File: src/rtl/fir_stereo_sequencer.sv
// Stereo FIR sequencer: pops one CODEC pair, runs a FIR per channel (or bypasses it),
// gathers both results in any order with a timeout, then pushes the filtered pair.
module fir_seq_lane #(
  parameter int DW = 16
) (
  input  logic          ck,
  input  logic          rst,
  input  logic          load,
  input  logic          start,
  input  logic          run,
  input  logic          tmo,
  input  logic          bypass,
  input  logic          fir_done,
  input  logic [DW-1:0] din,
  input  logic [DW-1:0] fir_out,
  output logic [DW-1:0] res,
  output logic [DW-1:0] fir_in,
  output logic          fir_start,
  output logic          done,
  output logic          done_nxt,
  output logic          forced
);
  logic [DW-1:0] samp, in_q;
  logic          capture;

  assign capture   = run & fir_done & ~done;
  // a real result landing in the timeout cycle wins over the forced zero
  assign forced    = tmo & ~done & ~capture;
  assign done_nxt  = done | capture;
  assign fir_start = start & ~bypass & ~rst;
  assign fir_in    = rst ? '0 : (fir_start ? samp : in_q);

  always_ff @(posedge ck) begin
    if (rst) begin
      samp <= '0;
      in_q <= '0;
      res  <= '0;
      done <= 1'b0;
    end else begin
      if (load) samp <= din;
      if (start) begin
        if (bypass) begin
          res  <= samp;
          done <= 1'b1;
        end else begin
          done <= 1'b0;
          in_q <= samp;
        end
      end else if (capture) begin
        res  <= fir_out;
        done <= 1'b1;
      end else if (forced) begin
        res  <= '0;
        done <= 1'b1;
      end
    end
  end
endmodule

module fir_stereo_sequencer #(
  parameter int DW      = 16,
  parameter int TIMEOUT = 1023
) (
  input  logic          ck,
  input  logic          rst,
  input  logic          read_ready,
  input  logic [23:0]   readdata_left,
  input  logic [23:0]   readdata_right,
  output logic          read,
  input  logic          write_ready,
  output logic          write,
  output logic [23:0]   writedata_left,
  output logic [23:0]   writedata_right,
  output logic [DW-1:0] fir_l_in,
  output logic [DW-1:0] fir_r_in,
  output logic          fir_l_start,
  output logic          fir_r_start,
  input  logic [DW-1:0] fir_l_out,
  input  logic [DW-1:0] fir_r_out,
  input  logic          fir_l_done,
  input  logic          fir_r_done,
  input  logic          bypass_l,
  input  logic          bypass_r,
  output logic          busy,
  output logic [7:0]    timeout_count
);
  localparam int NL = 2;
  localparam int CW = (TIMEOUT < 1) ? 1 : $clog2(TIMEOUT + 1);

  typedef enum logic [1:0] {IDLE, START, RUN, WAIT_WR} state_t;
  state_t state, nxt;

  logic [CW-1:0]              tcnt;
  logic                       tmo;
  logic [NL-1:0][DW-1:0]      din, fout, res, fin;
  logic [NL-1:0]              byp, fdone, fstart, done, done_nxt, forced;
  logic [8:0]                 tsum;
  logic                       unused_low;

  // lane 0 is left, lane 1 is right
  assign din   = {readdata_right[23 -: DW], readdata_left[23 -: DW]};
  assign fout  = {fir_r_out, fir_l_out};
  assign byp   = {bypass_r, bypass_l};
  assign fdone = {fir_r_done, fir_l_done};
  assign unused_low = ^{readdata_left[23-DW:0], readdata_right[23-DW:0], done};

  assign tmo = (state == RUN) && (tcnt == CW'(TIMEOUT));

  for (genvar i = 0; i < NL; i++) begin : g_lane
    fir_seq_lane #(.DW(DW)) u_lane (
      .ck(ck), .rst(rst), .load(read), .start(state == START), .run(state == RUN),
      .tmo(tmo), .bypass(byp[i]), .fir_done(fdone[i]), .din(din[i]), .fir_out(fout[i]),
      .res(res[i]), .fir_in(fin[i]), .fir_start(fstart[i]), .done(done[i]),
      .done_nxt(done_nxt[i]), .forced(forced[i])
    );
  end

  assign fir_l_in        = fin[0];
  assign fir_r_in        = fin[1];
  assign fir_l_start     = fstart[0];
  assign fir_r_start     = fstart[1];
  assign writedata_left  = 24'(res[0]) << (24 - DW);
  assign writedata_right = 24'(res[1]) << (24 - DW);
  assign busy            = (state != IDLE) & ~rst;
  assign tsum            = {1'b0, timeout_count} + 9'(forced[0]) + 9'(forced[1]);

  always_comb begin
    nxt   = state;
    read  = 1'b0;
    write = 1'b0;
    case (state)
      IDLE:    if (read_ready) begin read = ~rst; nxt = START; end
      START:   nxt = RUN;
      RUN:     if ((&done_nxt) || tmo) nxt = WAIT_WR;
      WAIT_WR: if (write_ready) begin write = ~rst; nxt = IDLE; end
      default: nxt = IDLE;
    endcase
  end

  always_ff @(posedge ck) begin
    if (rst) begin
      state         <= IDLE;
      tcnt          <= '0;
      timeout_count <= '0;
    end else begin
      state <= nxt;
      if (state == START)    tcnt <= '0;
      else if (state == RUN) tcnt <= tcnt + 1'b1;
      if (|forced) timeout_count <= tsum[8] ? 8'hFF : tsum[7:0];
    end
  end
endmodule

File: config.mk
export PLATFORM = asap7
export DESIGN_NAME = fir_stereo_sequencer
export DESIGN_NICKNAME = d
export VERILOG_FILES = /design/src/rtl/fir_stereo_sequencer.sv
export SDC_FILE = /design/constraint.sdc
export NUM_CORES = 1
export LEC_CHECK = 0
export ABC_AREA = 1
export CAP_MARGIN = 5
export CORE_MARGIN = 1
export CORE_UTILIZATION = 60
export CORNER = TC
export CTS_CLUSTER_DIAMETER = 10
export CTS_CLUSTER_SIZE = 20
export DETAILED_ROUTE_END_ITERATION = 7
export DONT_BUFFER_PORTS = 1
export GPL_TIMING_DRIVEN = 0
export PLACE_DENSITY = 0.87
export RECOVER_POWER = 50
export SKIP_LAST_GASP = 1
export SLEW_MARGIN = 20
export SYNTH_ARGS = -nofsm -noshare
export SYNTH_HDL_FRONTEND = slang
export SYNTH_SLANG_ARGS = --single-unit
File: constraint.sdc
# times in ps, capacitances in fF
create_clock -name ck -period 460 [get_ports ck]
set_input_delay 23 -clock ck [delete_from_list [all_inputs] [get_ports ck]]
set_output_delay 23 -clock ck [all_outputs]
set_load 5 [all_outputs]
File: asap7_excerpts/config.mk
# Some lines of asap7/config.mk
# A value set with ?= is a default, which the design's own settings replace.
export DONT_USE_CELLS          = *x1p*_ASAP7* *xp*_ASAP7*
export DONT_USE_CELLS          += SDF* ICG*
export MIN_ROUTING_LAYER       ?= M2
export MIN_CLK_ROUTING_LAYER   ?= M4
export MAX_ROUTING_LAYER       ?= M7
File: asap7_excerpts/tech.lef
# Some lines of asap7/lef/asap7_tech_1x_201209.lef
LAYER M2
  TYPE ROUTING ;
  DIRECTION HORIZONTAL ;
  WIDTH 0.018 ;
  PITCH 0.045 0.036 ;
END M2
LAYER M3
  TYPE ROUTING ;
  DIRECTION VERTICAL ;
  PITCH 0.036 ;
  WIDTH 0.018 ;
END M3
LAYER M4
  TYPE ROUTING ;
  DIRECTION HORIZONTAL ;
  PITCH 0.048 ;
  WIDTH 0.024 ;
END M4
LAYER M5
  TYPE ROUTING ;
  DIRECTION VERTICAL ;
  PITCH 0.048 ;
  WIDTH 0.024 ;
END M5
LAYER M6
  TYPE ROUTING ;
  DIRECTION HORIZONTAL ;
  PITCH 0.064 ;
  WIDTH 0.032 ;
END M6
LAYER M7
  TYPE ROUTING ;
  DIRECTION VERTICAL ;
  PITCH 0.064 ;
  WIDTH 0.032 ;
  TYPE ROUTING ;
  DIRECTION VERTICAL ;
END M7
# Some lines of asap7/lef/asap7sc7p5t_28_R_1x_220121a.lef
SITE asap7sc7p5t
  CLASS CORE ;
  SIZE 0.054 BY 0.270 ;
END asap7sc7p5t
File: asap7_excerpts/setRC.tcl
# Some lines of asap7/setRC.tcl
# Resistance in kohm and capacitance in fF, per um of wire. Final timing uses extracted values instead.
set_layer_rc -layer M2 -resistance 4.62311E-02 -capacitance 1.84542E-01
set_layer_rc -layer M3 -resistance 3.63251E-02 -capacitance 1.53955E-01
set_layer_rc -layer M4 -resistance 2.03083E-02 -capacitance 1.89434E-01
set_layer_rc -layer M5 -resistance 1.93005E-02 -capacitance 1.71593E-01
set_layer_rc -layer M6 -resistance 1.18619E-02 -capacitance 1.76146E-01
set_layer_rc -layer M7 -resistance 1.25311E-02 -capacitance 1.47030E-01
set_wire_rc -signal -resistance 3.23151E-02 -capacitance 1.73323E-01
set_wire_rc -clock -resistance 5.13971E-02 -capacitance 1.44549E-01
File: asap7_excerpts/cells.lib
/* Parts of the Liberty data used for synthesis and timing (excerpt, values as in the source). It
   holds, for a selection of cell families, the type with the most total area after synthesis of run
   1. Some cells of the worst setup path after synthesis of run 1 are included. Delay tables are
   given for some arcs of that path, cut to the rows and columns near its slews and loads. Further
   tables are examples, with their first few index points only. All files have the units and
   conditions of the first. Other cells, attributes and tables are omitted. */
/* asap7/lib/NLDM/asap7sc7p5t_AO_RVT_TT_nldm_211120.lib.gz */
library (asap7sc7p5t_AO_RVT_TT_nldm_211120) {
  delay_model : table_lookup;
  capacitive_load_unit (1,ff);
  leakage_power_unit : "1pW";
  time_unit : "1ps";
  voltage_unit : "1V";
  nom_temperature : 25;
  nom_voltage : 0.7;
  operating_conditions (PVT_0P7V_25C) {
    process : 1;
    temperature : 25;
    voltage : 0.7;
  }
  power_lut_template (power_template_7x7_x1) {
    variable_1 : input_transition_time;
    variable_2 : total_output_net_capacitance;
  }
  cell (AOI21x1_ASAP7_75t_R) {
    area : 0.11664;
    leakage_power () {
      value : 126.959;
    }
    pin (Y) {
      direction : output;
      function : "(!A1 * !B) + (!A2 * !B)";
      max_capacitance : 23.04;
      internal_power () {
        related_pin : "B";
        when : "(!A1 * !A2)";
        rise_power (power_template_7x7_x1) {
          index_1 ("5, 10");
          index_2 ("0.36, 0.72");
          values ( \
            "0.253657, 0.257604", \
            "0.247912, 0.252821" \
          );
        }
      }
    }
    pin (A1) {
      direction : input;
      capacitance : 1.11252;
      rise_capacitance : 1.09883;
      fall_capacitance : 1.11252;
    }
    pin (A2) {
      direction : input;
      capacitance : 0.963289;
      rise_capacitance : 0.963289;
      fall_capacitance : 0.962465;
    }
    pin (B) {
      direction : input;
      capacitance : 1.13437;
      rise_capacitance : 1.13437;
      fall_capacitance : 1.1324;
    }
  }
}
/* asap7/lib/NLDM/asap7sc7p5t_INVBUF_RVT_TT_nldm_220122.lib.gz */
library (asap7sc7p5t_INVBUF_RVT_TT_nldm_211120) {
  lu_table_template (delay_template_7x7_x1) {
    variable_1 : input_net_transition;
    variable_2 : total_output_net_capacitance;
  }
  cell (INVx6_ASAP7_75t_R) {
    area : 0.11664;
    pin (Y) {
      direction : output;
      function : "!A";
      max_capacitance : 368.64;
      timing () {
        related_pin : "A";
        timing_sense : negative_unate;
        timing_type : combinational;
        cell_fall (delay_template_7x7_x1) {
          index_1 ("5, 10, 20");
          index_2 ("5.76, 11.52");
          values ( \
            "6.6843, 9.92282", \
            "8.46173, 11.5982", \
            "11.0052, 15.1071" \
          );
        }
      }
    }
    pin (A) {
      direction : input;
      capacitance : 3.48244;
      rise_capacitance : 3.48244;
      fall_capacitance : 3.48142;
    }
  }
}
/* asap7/lib/NLDM/asap7sc7p5t_OA_RVT_TT_nldm_211120.lib.gz */
library (asap7sc7p5t_OA_RVT_TT_nldm_211120) {
  cell (OA21x2_ASAP7_75t_R) {
    area : 0.10206;
    leakage_power () {
      value : 177.822;
    }
    pin (Y) {
      direction : output;
      function : "(A1 * B) + (A2 * B)";
      max_capacitance : 92.16;
    }
    pin (A1) {
      direction : input;
      capacitance : 0.554684;
      rise_capacitance : 0.547145;
      fall_capacitance : 0.554684;
    }
    pin (A2) {
      direction : input;
      capacitance : 0.584891;
      rise_capacitance : 0.583924;
      fall_capacitance : 0.584891;
    }
    pin (B) {
      direction : input;
      capacitance : 0.572654;
      rise_capacitance : 0.572654;
      fall_capacitance : 0.565111;
    }
  }
}
/* asap7/lib/NLDM/asap7sc7p5t_SEQ_RVT_TT_nldm_220123.lib */
library (asap7sc7p5t_SEQ_RVT_TT_nldm_220123) {
  lu_table_template (delay_template_7x7) {
    variable_1 : input_net_transition;
    variable_2 : total_output_net_capacitance;
  }
  power_lut_template (passive_power_template_7x1) {
    variable_1 : input_transition_time;
  }
  cell (DFFHQNx1_ASAP7_75t_R) {
    area : 0.2916;
    leakage_power () {
      value : 229.737;
    }
    pin (QN) {
      direction : output;
      function : "IQN";
      max_capacitance : 46.08;
      timing () {
        related_pin : "CLK";
        timing_sense : non_unate;
        timing_type : rising_edge;
        cell_rise (delay_template_7x7) {
          index_1 ("5, 10, 20");
          index_2 ("1.44, 2.88, 5.76");
          values ( \
            "51.7585, 59.6949, 73.0025", \
            "53.4897, 61.4278, 74.7336", \
            "56.7494, 64.6866, 77.9935" \
          );
        }
      }
    }
    pin (CLK) {
      direction : input;
      capacitance : 0.474736;
      rise_capacitance : 0.474467;
      fall_capacitance : 0.474736;
      internal_power () {
        when : "(!D * !QN)";
        fall_power (passive_power_template_7x1) {
          index_1 ("5, 10");
          values ( \
            "0.573837, 0.570405" \
          );
        }
      }
    }
    pin (D) {
      direction : input;
      capacitance : 0.558822;
      rise_capacitance : 0.558822;
      fall_capacitance : 0.555706;
    }
    ff (IQN,IQNN) {
      clocked_on : "CLK";
      next_state : "!D";
    }
  }
}
/* asap7/lib/NLDM/asap7sc7p5t_SIMPLE_RVT_TT_nldm_211120.lib.gz */
library (asap7sc7p5t_SIMPLE_RVT_TT_nldm_211120) {
  lu_table_template (delay_template_7x7_x1) {
    variable_1 : input_net_transition;
    variable_2 : total_output_net_capacitance;
  }
  cell (AND2x4_ASAP7_75t_R) {
    area : 0.1458;
    pin (Y) {
      direction : output;
      function : "(A * B)";
      max_capacitance : 184.32;
      timing () {
        related_pin : "B";
        timing_sense : positive_unate;
        timing_type : combinational;
        cell_rise (delay_template_7x7_x1) {
          index_1 ("20, 40, 80");
          index_2 ("2.88, 5.76, 11.52");
          values ( \
            "23.3771, 26.9482, 33.2286", \
            "28.2726, 31.9331, 38.3142", \
            "34.775, 38.4717, 44.768" \
          );
        }
      }
    }
    pin (A) {
      direction : input;
      capacitance : 1.02282;
      rise_capacitance : 1.02282;
      fall_capacitance : 1.00014;
    }
    pin (B) {
      direction : input;
      capacitance : 0.986417;
      rise_capacitance : 0.98545;
      fall_capacitance : 0.986417;
    }
  }
  cell (NOR2x2_ASAP7_75t_R) {
    area : 0.1458;
    pin (Y) {
      direction : output;
      function : "(!A * !B)";
      max_capacitance : 92.16;
      timing () {
        related_pin : "B";
        timing_sense : negative_unate;
        timing_type : combinational;
        cell_rise (delay_template_7x7_x1) {
          index_1 ("5, 10, 20, 40, 80");
          index_2 ("2.88, 5.76, 11.52, 23.04");
          values ( \
            "11.2507, 17.0118, 28.2723, 50.7796", \
            "12.8734, 18.6496, 29.9308, 52.5435", \
            "16.01, 21.7877, 33.1574, 55.6265", \
            "20.4957, 27.949, 39.6375, 62.1807", \
            "26.5314, 36.6688, 52.0416, 75.9927" \
          );
        }
      }
    }
    pin (A) {
      direction : input;
      capacitance : 1.93079;
      rise_capacitance : 1.86264;
      fall_capacitance : 1.93079;
    }
    pin (B) {
      direction : input;
      capacitance : 2.05083;
      rise_capacitance : 2.05083;
      fall_capacitance : 2.04352;
    }
  }
  cell (OR4x1_ASAP7_75t_R) {
    area : 0.10206;
    pin (Y) {
      direction : output;
      function : "(A) + (B) + (C) + (D)";
      max_capacitance : 46.08;
      timing () {
        related_pin : "A";
        timing_sense : positive_unate;
        timing_type : combinational;
        cell_fall (delay_template_7x7_x1) {
          index_1 ("20, 40, 80");
          index_2 ("1.44, 2.88");
          values ( \
            "38.9533, 45.5377", \
            "44.657, 51.1899", \
            "53.5045, 60.4767" \
          );
        }
      }
    }
    pin (A) {
      direction : input;
      capacitance : 0.596175;
      rise_capacitance : 0.596175;
      fall_capacitance : 0.592498;
    }
    pin (B) {
      direction : input;
      capacitance : 0.551855;
      rise_capacitance : 0.541074;
      fall_capacitance : 0.551855;
    }
    pin (C) {
      direction : input;
      capacitance : 0.547777;
      rise_capacitance : 0.537029;
      fall_capacitance : 0.547777;
    }
    pin (D) {
      direction : input;
      capacitance : 0.567232;
      rise_capacitance : 0.554792;
      fall_capacitance : 0.567232;
    }
  }
}
==> Word-level counts from Yosys, hierarchy flattened <==
Cells that the tools add are included.
{ "classes": {"multipliers": 0, "n_lt_le_gt_ge": 0, "reduce_logical": 14, "div": 0, "n_addsub": 3, "muxes": 29, "eq_ne": 9, "shifts": 0, "bitwise": 22} }
{ "ops": {"columns": ["cell", "count"], "rows": [
  ["$mux 16", 12],
  ["$and 1x1->1", 13],
  ["$mux 1", 12],
  ["$add 10x1->10 const B", 1],
  ["$eq 10x10->1 const B", 1],
  ["$ne 2x2->1 const B", 5],
  ["$reduce_and 2->1", 5],
  ["$add 8x1->9", 1],
  ["$add 9x1->9", 1],
  ["$mux 8", 1],
  ["$pmux 2 s4", 1],
  ["$not 1->1", 7],
  ["$mux 2", 3],
  ["$reduce_bool 3->1", 2],
  ["$eq 2x2->1 const B", 2],
  ["$reduce_or 2->1", 2],
  ["$reduce_and 3->1", 1],
  ["$eq 2x1->1 const B", 1],
  ["$logic_not 2->1", 1],
  ["$or 1x1->1", 2],
  ["$reduce_bool 2->1", 1],
  ["$logic_and 1x1->1", 1],
  ["$logic_or 1x1->1", 1]
]} }
{ "totals": {"memories": 0, "latch_bits": 0, "inputBits": 88, "rom_bits": 0, "ff_bits": 118, "mem_bits_rw": 0} }

==> Longest topological paths before layout <==
Gate-level depths: netlist of run 1.
{ "depth": {"ltp_word": 8, "ltp_mapped": 12, "depth_no_buf": 11} }

==> Cells and area by module <==
From an unflattened synthesis of run 1, not the netlist that was laid out.
{ "unflattened": {"cells_unflattened": 752, "area_unflattened_um2": 93.764} }
{ "by_module_without_submodules": {"columns": ["module", "area_per_inst_um2", "cells_each", "n_inst"], "rows": [
  ["fir_seq_lane", 37.660, 298, 2],
  ["fir_stereo_sequencer", 18.444, 156, 1]
]} }

==> Worst setup path before layout of run 1 <==
No wires, ideal clock.
{ "synth_path": {"kind": "flip-flop to flip-flop", "from": "reg state[0]", "to": "reg timeout_count[6]", "setup_ps": 21.2, "arrival_time_ps": 325.6, "path_slack_ps": 113.2, "required_ps": 438.8, "path_stages_with_launch": 12, "path_cell_list": "DFFHQNx1 -> BUFx12f -> INVx6 -> NOR2x2 -> NAND3x2 -> NOR2x2 -> AND2x4 -> FAx1 -> OR3x1 -> OR4x1 -> OR3x1 -> AOI21x1"} }
{ "synth_via": {"elab_chain_len": 8} }
{ "synth_lines": {"columns": ["item", "line", "source"], "rows": [
  ["start: declaration", "91", "state_t state, nxt;"],
  ["start signal: assignment", "146", "state <= nxt;"],
  ["$eq 2x2->1 *", "107, 111", null],
  ["$and 1x1->1 (2 in series)", "26", "assign capture = run & fir_done & ~done;"],
  ["$not 1->1", "28", "assign forced = tmo & ~done & ~capture;"],
  ["$and 1x1->1", "28", null],
  ["$add 8x1->9", "125", "assign tsum = {1'b0, timeout_count} + 9'(forced[0]) + 9'(forced[1]);"],
  ["$add 9x1->9", "125", null],
  ["$mux 8", "149", "if (|forced) timeout_count <= tsum[8] ? 8'hFF : tsum[7:0];"],
  ["end signal: assignment", "149", null],
  ["end: declaration", "85", "output logic [7:0] timeout_count"]
]} }
Every way passes the cells marked *; elsewhere a longest branch is shown, timed or not.
A chain may end at the register's enable or synchronous reset.

==> Worst setup path in the final report of run 1 <==
Same ends and word-level chain as after synthesis.

==> Use of the excerpt's cells after synthesis of run 1 <==
{ "synth_cells_by_type": {"columns": ["cell_type", "count", "area_um2"], "rows": [
  ["DFFHQNx1", 118, 34.409],
  ["AOI21x1", 104, 12.131],
  ["OA21x2", 68, 6.940],
  ["NOR2x2", 4, 0.583],
  ["AND2x4", 1, 0.146],
  ["INVx6", 1, 0.117],
  ["OR4x1", 1, 0.102],
  ["types not in the excerpt (32)", 348, 30.224],
  ["total", 645, 84.651]
]} }

==> Worst setup path after synthesis of run 1, arc by arc <==
No wires, ideal clock.
{ "synth_path_start": {"kind": "flip-flop to flip-flop", "launch_clk_at_ps": 0.0} }
{ "synth_path_arcs": {"columns": ["cell_type", "arc", "edges", "input_slew_ps", "output_load_fF", "arc_delay_ps"], "rows": [
  ["DFFHQNx1", "CLK -> QN", "rise -> rise", 0.0, 2.34, 55.0],
  ["BUFx12f", "A -> Y", "rise -> rise", 32.6, 9.97, 25.2],
  ["INVx6", "A -> Y", "rise -> fall", 13.4, 3.77, 8.1],
  ["NOR2x2", "B -> Y", "fall -> rise", 7.9, 4.80, 16.0],
  ["NAND3x2", "A -> Y", "rise -> fall", 25.6, 5.03, 18.3],
  ["NOR2x2", "B -> Y", "fall -> rise", 25.7, 9.07, 30.1],
  ["AND2x4", "B -> Y", "rise -> rise", 45.5, 2.54, 28.7],
  ["FAx1", "B -> CON", "rise -> fall", 11.9, 0.55, 16.8],
  ["OR3x1", "C -> Y", "fall -> fall", 30.6, 2.62, 41.6],
  ["OR4x1", "A -> Y", "fall -> fall", 24.8, 1.65, 41.3],
  ["OR3x1", "C -> Y", "fall -> fall", 20.8, 0.96, 32.5],
  ["AOI21x1", "A2 -> Y", "fall -> rise", 13.8, 0.56, 11.9]
]} }
{ "synth_capture": {"arrival_time_ps": 325.6, "required_ps": 438.8, "path_slack_ps": 113.2} }

==> flow_summary.toml, run 1 <==
[outcome]
status = "finished clean"

[cts]
clkSinkCount = 118
cts_max_level = 4
clk_pin_slew_worst_paths_ps = 15
cts_buffer_depth = 2
cts_made_buffers = 17
cts_resized = 0
cts_tree = "done"
clkLatencyLatePin_ps = 85
postCtsSetupBuffers = 0
cts-root-buf = "BUFx4"

[logic_synthesis]
synth_area_um2 = 84.7
async_flop_share_pct = 0
ys_seq_area_share_pct = 40.6
syn_area_per_cell_um2 = 0.131
netlist_instances = 645
synth_cell_types = 39
yosysWarnings = 1
synth_ff_type = "DFFHQNx1"
yosys_register_bits = 118

[placement]
hpwl_um = 1420
dp_cells = 746
place_area_um2 = 87.8
io_buffers = 0
place_congestion = 0.597

[global_route]
groute.layer.m4.usage_pct = 5.62
globalRoutem3Util_pct = 27.8
grt.m2_usage_pct = 25.8
grt_util_all_layers_pct = 13.5
top_usage_layer = "M3"
grt_overflow = 0
grt_pass1_vias = 6419
grt_pass1_wl_um = 3250
grt_max_degree = 17

[worst_setup_path]
slowest_delay_ps = 48
worst_path_max_delay_cell = "DFFHQNx1"
setup.worst_path.class = "flip-flop to flip-flop"
worstPathArrival_ps = 479
path_cells = "BUFx2 -> INVx1 -> NOR2x1 -> NAND3x1 -> NOR2x2 -> AND2x4 -> FAx1 -> OR3x1 -> OR4x1 -> OR3x1 -> AOI21x1"
cp-end-kind = "flip-flop"
worst_ep_required_time_ps = 528
critPathLaunchType = "flip-flop"
cp_common_cell = "OR3x1"
crit_fanout = 8

[floorplan]
core.rowCount = 43
ios = 181
die_w_um = 13.9
die-area_um2 = 193
initial_core_util_pct = 61.7
design.core.area_um2 = 137
die_h_um = 13.9

[sta]
finalSetupViolCount = 0
final.setup.tns_ps = 0
hold_viol_final = 0
fmax_mhz = 2430
final.min_clock_period_ps = 411
max-slew-margin-rel_pct = 74.4
clock_skew_ps = 6.08
slew_violations = 0
tightest_slew_ps = 82.1
rsz0062_at_grt = "no"
period_share_pct = 89.3

[drt]
antenna_left = 0
num_vias = 7009
drc = 0
routed_wl_um = 2260
drt_iter0_drc = 150
firstDrtPassIters = 4
wl_per_cell_um = 2.31
via_per_inst = 7.17

[power_and_ir_drop]
ir_worst_vdd_mv = 4.55
p_leak_nw = 95.9
p_per_area_mw_per_mm2 = 11500
p_total_w = 0.00123

[final_layout]
antenna_cells = 0
final_core_util_pct = 78.0
mostFrequentLayoutCells = "BUFx2, DFFHQNx1, AOI21x1, INVx1, OA21x2"
layout_commonest_cell = "BUFx2"
stdcell_count = 978
drive_gt1_share_pct = 45.9
nets = 968
layout-area-overhead-vs-synth_pct = 26.5
final_cell_area_um2 = 107

[hold_path]
hold_class = "input port to flip-flop"

[run]
drv_cap = 0
## layer usage
metal	part of all wire, %	routed length (um)
M2	30	685
M3	49	1110
M4	12	270
M5	8.2	186
M6	0	0
M7	0	0
## kinds of logic after synthesis
logic type / count (synthesis) / share of synthesized area [%]
other: 1 / 0.0517
AOI/OAI and AO/OA: 271 / 36.3
and+or+nand+nor: 90 / 10.6
xor gates and xnor gates: 2 / 0.379
adders and majority gates: 1 / 0.241
buffers and inverters: 162 / 11.8
DFF: 118 / 40.6
## cell type report
| type | instances | area, um^2 |
|---|---|---|
| multi-input cells | 364 | 40.0 |
| flip-flops and latches | 118 | 34.4 |
| fillers | 544 | 30.2 |
| repair buffers | 200 | 14.6 |
| plain buffers | 60 | 5.21 |
| clock buffers | 27 | 4.90 |
| inverters | 102 | 4.46 |
| well taps | 86 | 2.51 |
| tie cells | 16 | 0.700 |
| clock inverters | 5 | 0.365 |
## through the flow
| step | hold WS [ps] | setup WS (ps) |
|---|---|---|
| 4_1_cts | -22.0 | 85.2 |
| 5_1_grt | 0.877 | 36.1 |
| 3_5_place_dp | 34.1 | 95.1 |
| 6_report | 4.89 | 49.1 |
| 2_1_floorplan | 33.8 | 113 |
| 3_3_place_gp | 34.0 | 97.0 |
## worst paths after layout
check	start	cells past startpoint	slack, ps	to
hold reg to reg	g_lane[0].u_lane.in_q[11]$_SDFFE_PP0P_	1	56	g_lane[0].u_lane.in_q[11]$_SDFFE_PP0P_
setup / recovery	state[0]$_SDFFE_PP0P_	11	49	timeout_count[6]$_SDFFE_PP0P_
setup reg to reg	state[0]$_SDFFE_PP0P_	11	49	timeout_count[6]$_SDFFE_PP0P_
hold / removal	fir_l_out[8]	6	5	g_lane[0].u_lane.res[8]$_SDFFE_PP0P_
## cell usage after synthesis (6+ instances only)
| library cell | count | share of area, % |
|---|---|---|
| AOI22x1 | 16 | 2.8 |
| NOR2x1 | 14 | 1.4 |
| DFFHQNx1 | 118 | 41 |
| AND3x1 | 17 | 1.8 |
| AO21x1 | 38 | 3.9 |
| BUFx6f | 6 | 1.0 |
| AOI21x1 | 104 | 14 |
| NAND2x1 | 31 | 3.2 |
| BUFx2 | 47 | 4.0 |
| OR3x1 | 6 | 0.62 |
| OA22x2 | 16 | 2.8 |
| INVx1 | 100 | 5.2 |
| OA21x2 | 68 | 8.2 |
| OA211x2 | 18 | 2.5 |
## what timing repair did
item,CTS,global route
hold buffers,156,44
endpoints found under the hold margin,79,30
endpoints found under the setup margin,0,0
## critical path, delay by kind of cell (launching register included)
family          cells  cell delay, ps
simple gates        7             253
buf+inv             2              61
flops               1              48
fa+ha+maj           1              18
compound gates      1              12
## report_power, final
part	internal (W)	switching, W
Sequential	0.000406	0.0000369
Combinational	0.000173	0.000268
Clock	0.000217	0.000128
## registers in the layout, summed over array words and instances (netlist names)
signal and flops:
g_lane.u_lane.in_q 32, g_lane.u_lane.res 32, g_lane.u_lane.samp 32, tcnt 10, timeout_count 8, g_lane.u_lane.done 2, state 2
Note: power is estimated with default switching activity, not from simulation.
==> run 2, diff against run 1 <==
--- a/config.mk
+++ b/config.mk
@@ -6,16 +6,17 @@
 export NUM_CORES = 1
 export LEC_CHECK = 0
 export ABC_AREA = 1
+export BUFFER_PORTS_ARGS = -buffer_cell BUFx2_ASAP7_75t_R
 export CAP_MARGIN = 5
+export CORE_ASPECT_RATIO = 0.9
 export CORE_MARGIN = 1
-export CORE_UTILIZATION = 60
+export CORE_UTILIZATION = 54
 export CORNER = TC
 export CTS_CLUSTER_DIAMETER = 10
 export CTS_CLUSTER_SIZE = 20
 export DETAILED_ROUTE_END_ITERATION = 7
-export DONT_BUFFER_PORTS = 1
 export GPL_TIMING_DRIVEN = 0
-export PLACE_DENSITY = 0.87
+export PLACE_DENSITY = 0.91
 export RECOVER_POWER = 50
 export SKIP_LAST_GASP = 1
 export SLEW_MARGIN = 20
==> flow_summary.toml, run 2 (synthesis results as in run 1) <==
[drt]
routed-wl-m3_um = 1040
maxUsedRoutingLayer = "M5"
firstDrtPassIters = 4
via_per_inst = 6.76
antenna_left = 0
drc = 0
num_vias = 7150
wl_per_cell_um = 2.01
wirelength_m2_um = 702
routed_wl_um = 2130
dr_wl_m4_um = 219
drt_iter0_drc = 142

[worst_setup_path]
critPathLaunchType = "flip-flop"
reg2regPathDepth = 12
setup.worst_path.class = "flip-flop to primary output"
worstPathArrival_ps = 383
crit_fanout = 10
r2r_slack_ps = 58
timing.rr.start = "state[0]$_SDFFE_PP0P_"
worst_ep_required_time_ps = 437
cp-end-kind = "primary output"
reg2reg_to = "timeout_count[6]$_SDFFE_PP0P_"

[cts]
cts_resized = 0
postCtsHoldBufs = 133
cts_tree = "done"
clkSinkCount = 118
clk_pin_slew_worst_paths_ps = 14
cts-root-buf = "BUFx4"
postCtsSetupBuffers = 0
clkLatencyLatePin_ps = 84
cts_made_buffers = 17
cts_buffer_depth = 2
cts_max_level = 4

[final_layout]
mostFrequentLayoutCells = "BUFx2, DFFHQNx1, AOI21x1, INVx1, OA21x2"
multi_input_area_um2 = 40.1
final_cell_area_um2 = 114
top_regs = "g_lane.u_lane.in_q x32, g_lane.u_lane.res x32, g_lane.u_lane.samp x32"
layout_commonest_cell = "BUFx2"
final_core_util_pct = 74.7
fillCellCount = 672
layout-area-overhead-vs-synth_pct = 34.5
nets = 1049
register_area_um2 = 34.4
antenna_cells = 0
drive_gt1_share_pct = 50.4

[hold_path]
min_from = "readdata_left[17]"
min_path_cells = 4
hold_class = "input port to flip-flop"
holdPathEnd = "g_lane[0].u_lane.samp[9]$_SDFFE_PP0P_"

[power_and_ir_drop]
ir_worst_vdd_mv = 4.88
p_leak_nw = 105
p_total_w = 0.00128
p_per_area_mw_per_mm2 = 11300

[placement]
hpwl_um = 1460
io_buffers = 148
place_area_um2 = 98.6
dpl_worst_slack_ps = 97.5
place_congestion = 0.589

[sta]
finalSetupViolCount = 0
clock_skew_ps = 5.30
hold_viol_final = 0
tightest_slew_ps = 67.5
period_share_pct = 88.2
slew_violations = 0
final.min_clock_period_ps = 406
max-slew-margin-rel_pct = 78.9
rsz0062_at_grt = "no"
fmax_mhz = 2460
layout_setup_ws_ps = 54.1
final.setup.tns_ps = 0

[global_route]
grt_pass1_wl_um = 3290
grt_max_degree = 17
grt_pass1_vias = 6900
grt_overflow = 0
grt_util_all_layers_pct = 12.3

[floorplan]
initial_core_util_pct = 55.6
die_w_um = 15.2
core.rowCount = 43
die-area_um2 = 211
design.core.area_um2 = 152
ios = 181
die_h_um = 13.9

[run]
drv_cap = 0

[outcome]
status = "finished clean"
[run 2: cell types whose count changed in the layout (fill, tap and decap cells not counted), sizes merged]
cell,change
BUF,+83
INV,-3
[run 2: worst max-delay path, cell delays in order (launching register included)]
cell and delay (ps):
DFFHQNx1 47, BUFx2 34, INVx1 28, AND3x1 30, BUFx2 33, INVx1 28
BUFx2 46, AOI21x1 20, BUFx2 31
[run 2: through the flow]
| step | hold WS, ps | std cells |
|---|---|---|
| after floorplan | 33.8 | 660 |
| after global placement | 50.4 | 894 |
| after detailed placement | 50.5 | 894 |
| after CTS | 4.01 | 1058 |
| after global routing | 2.19 | 1058 |
| final | 6.02 | 1058 |
[run 2: power breakdown]
part	internal (W)	total, W	switching (W)
clock	0.000260	0.000383	0.000123
combinational	0.000189	0.000457	0.000267
sequential	0.000406	0.000441	0.0000350
total	0.000856	0.00128	0.000425
[run 2: per-layer routing]
metal  vias to the layer above  global-route usage [%]
M7                           -                       0
M4                         180                    4.28
M6                           0                       0
M2                        3649                    24.7
M1                        2759                       -
M3                         562                    24.8
M5                           0                    6.50
[run 2: final cells by class]
cell class,count,area share (%)
multi-input combinational,364,35.3
sequential,118,30.2
timing repair buffer,281,18.0
clock buffer,29,5.09
buffer,60,4.57
inverter,102,3.92
tap,86,2.20
tie,16,0.615
clock inverter,2,0.128
[run 2: how the worst max path moves through the flow]
| stage | from | endpoint | slack [ps] | cells after the start |
|---|---|---|---|---|
| floorplan | state[0]$_SDFFE_PP0P_ | timeout_count[6]$_SDFFE_PP0P_ | 113 | 11 |
| global placement | state[0]$_SDFFE_PP0P_ | timeout_count[6]$_SDFFE_PP0P_ | 99 | 11 |
| CTS | state[0]$_SDFFE_PP0P_ | fir_l_in[1] | 75 | 8 |
| global route | state[0]$_SDFFE_PP0P_ | fir_l_in[1] | 41 | 8 |
| finish | state[0]$_SDFFE_PP0P_ | fir_l_in[1] | 54 | 8 |
| detailed placement | state[0]$_SDFFE_PP0P_ | timeout_count[6]$_SDFFE_PP0P_ | 97 | 11 |
==> run 3, diff against run 2 <==
--- a/config.mk
+++ b/config.mk
@@ -8,9 +8,11 @@
 export ABC_AREA = 1
 export BUFFER_PORTS_ARGS = -buffer_cell BUFx2_ASAP7_75t_R
 export CAP_MARGIN = 5
+export CELL_PAD_IN_SITES_DETAIL_PLACEMENT = 1
+export CELL_PAD_IN_SITES_GLOBAL_PLACEMENT = 2
 export CORE_ASPECT_RATIO = 0.9
 export CORE_MARGIN = 1
-export CORE_UTILIZATION = 54
+export CORE_UTILIZATION = 34
 export CORNER = TC
 export CTS_CLUSTER_DIAMETER = 10
 export CTS_CLUSTER_SIZE = 20
==> flow_summary.toml, run 3 (synthesis results as in run 1) <==
[cts]
cts_max_level = 4
clkSinkCount = 118
clkLatencyLatePin_ps = 84
cts_buffer_depth = 2
cts-root-buf = "BUFx4"
clk_pin_slew_worst_paths_ps = 15
cts_tree = "done"
cts_made_buffers = 17

[run]
drv_cap = 0

[worst_setup_path]
cp-end-kind = "flip-flop"
worstPathArrival_ps = 470
reg2reg_to = "timeout_count[6]$_SDFFE_PP0P_"
timing.rr.start = "state[0]$_SDFFE_PP0P_"
worst_ep_required_time_ps = 527
setup.worst_path.class = "flip-flop to flip-flop"
r2r_slack_ps = 57
critPathLaunch = "state[0]$_SDFFE_PP0P_"
cp-endpoint = "timeout_count[6]$_SDFFE_PP0P_"
crit_fanout = 8
reg2regPathDepth = 11
critPathLaunchType = "flip-flop"

[final_layout]
nets = 1049
antenna_cells = 0
stdcell_count = 1083
top_regs = "g_lane.u_lane.in_q x32, g_lane.u_lane.res x32, g_lane.u_lane.samp x32"
fillCellCount = 1665
register_area_um2 = 34.4
drive_gt1_share_pct = 50.6
mostFrequentLayoutCells = "BUFx2, DFFHQNx1, AOI21x1, INVx1, OA21x2"
layout_commonest_cell = "BUFx2"
final_core_util_pct = 46.6
layout-area-overhead-vs-synth_pct = 35.5
multi_input_area_um2 = 40.0

[power_and_ir_drop]
switching_power_w = 0.000437
combPwrFrac_pct = 35.4
p_int_w = 0.000854
switching_share_pct = 33.8
ir_worst_vdd_mv = 4.62
seq_power_share_pct = 34.1
p_per_area_mw_per_mm2 = 11300
p_leak_nw = 105
p_clk_share_pct = 30.5

[global_route]
grt_overflow = 0
grt_max_degree = 17
grt_util_all_layers_pct = 8.73
grt_pass1_wl_um = 3450
grt_pass1_vias = 6904

[floorplan]
die_w_um = 18.6
die_h_um = 17.0
initial_core_util_pct = 34.4
ios = 181
die-area_um2 = 316
core.rowCount = 55
design.core.area_um2 = 246

[placement]
io_buffers = 148
dpl_worst_slack_ps = 89.2
dp_cells = 918
place_congestion = 0.549
hpwl_um = 1660

[drt]
drc = 0
firstDrtPassIters = 4
wirelength_m2_um = 896
via_per_inst = 6.32
dr_wl_m4_um = 122
routed_wl_um = 2240
routed-wl-m3_um = 1070
num_vias = 6848
wl_per_cell_um = 2.07
drt_iter0_drc = 150
antenna_left = 0

[sta]
slew_violations = 0
period_share_pct = 87.6
layout_setup_ws_ps = 57.0
final.setup.tns_ps = 0
hold_viol_final = 0
tightest_slew_ps = 69.2
clock_skew_ps = 5.30
rsz0062_at_grt = "no"
hold_ws_ps = 5.92
fmax_mhz = 2480
max-slew-margin-rel_pct = 78.4
finalSetupViolCount = 0
final.min_clock_period_ps = 403

[hold_path]
hold_class = "input port to flip-flop"

[outcome]
status = "finished clean"
[run 3: area by class of cell]
class	count	area share (%)
sequential	118	30.0
clock buffer	26	4.84
timing repair buffer	281	17.9
tap	110	2.80
inverter	102	3.97
clock inverter	6	0.458
buffer	60	4.60
tie	16	0.610
multi-input combinational	364	34.9
[run 3: worst min-delay path by stage]
stage | startpoint | endpoint | cells past startpoint
2_1_floorplan | readdata_right[8] | g_lane[1].u_lane.samp[0]$_SDFFE_PP0P_ | 1
3_3_place_gp | readdata_right[21] | g_lane[1].u_lane.samp[13]$_SDFFE_PP0P_ | 2
3_5_place_dp | readdata_right[18] | g_lane[1].u_lane.samp[10]$_SDFFE_PP0P_ | 2
4_1_cts | readdata_left[15] | g_lane[0].u_lane.samp[7]$_SDFFE_PP0P_ | 4
5_1_grt | readdata_left[15] | g_lane[0].u_lane.samp[7]$_SDFFE_PP0P_ | 4
6_report | readdata_left[15] | g_lane[0].u_lane.samp[7]$_SDFFE_PP0P_ | 4
[run 3: stage by stage]
step,total power [W],instance area [um^2]
detailed placement,0.000885,99.3
floorplan,0.000793,85.3
finish,0.00129,115
CTS,0.00130,115
global route,0.00133,115
global placement,0.000882,99.3
[run 3: timing repair]
action                                 in CTS  in global routing
setup buffers                               0                  0
hold buffers                              133                  0
endpoints found under the hold margin      68                  0
resized for setup                           0                  0
[run 3: power groups by stage]
stage	Combinational [W]	Clock [W]	Sequential (W)
CTS	0.000460	0.000398	0.000440
floorplan	0.000348	0	0.000445
detailed placement	0.000435	0	0.000450
global placement	0.000432	0	0.000449
finish	0.000457	0.000394	0.000440
global route	0.000477	0.000410	0.000442
[run 3: worst max-delay path: stages (launching register included)]
cell and delay, ps:
DFFHQNx1 50, BUFx2 40, INVx6 14, NOR2x1 26, NAND3x1 33, NOR2x2 38
AND2x4 32, FAx1 18, OR3x1 42, OR4x1 43, OR3x1 34, AOI21x1 13
[run 3: layer usage]
layer	global-route usage, %	part of all wire (%)	up-vias
M1	-	-	2761
M2	19.0	40	3629
M3	17.6	48	313
M4	2.29	5.5	145
M5	3.85	6.4	0
M6	0	0	0
M7	0	0	-
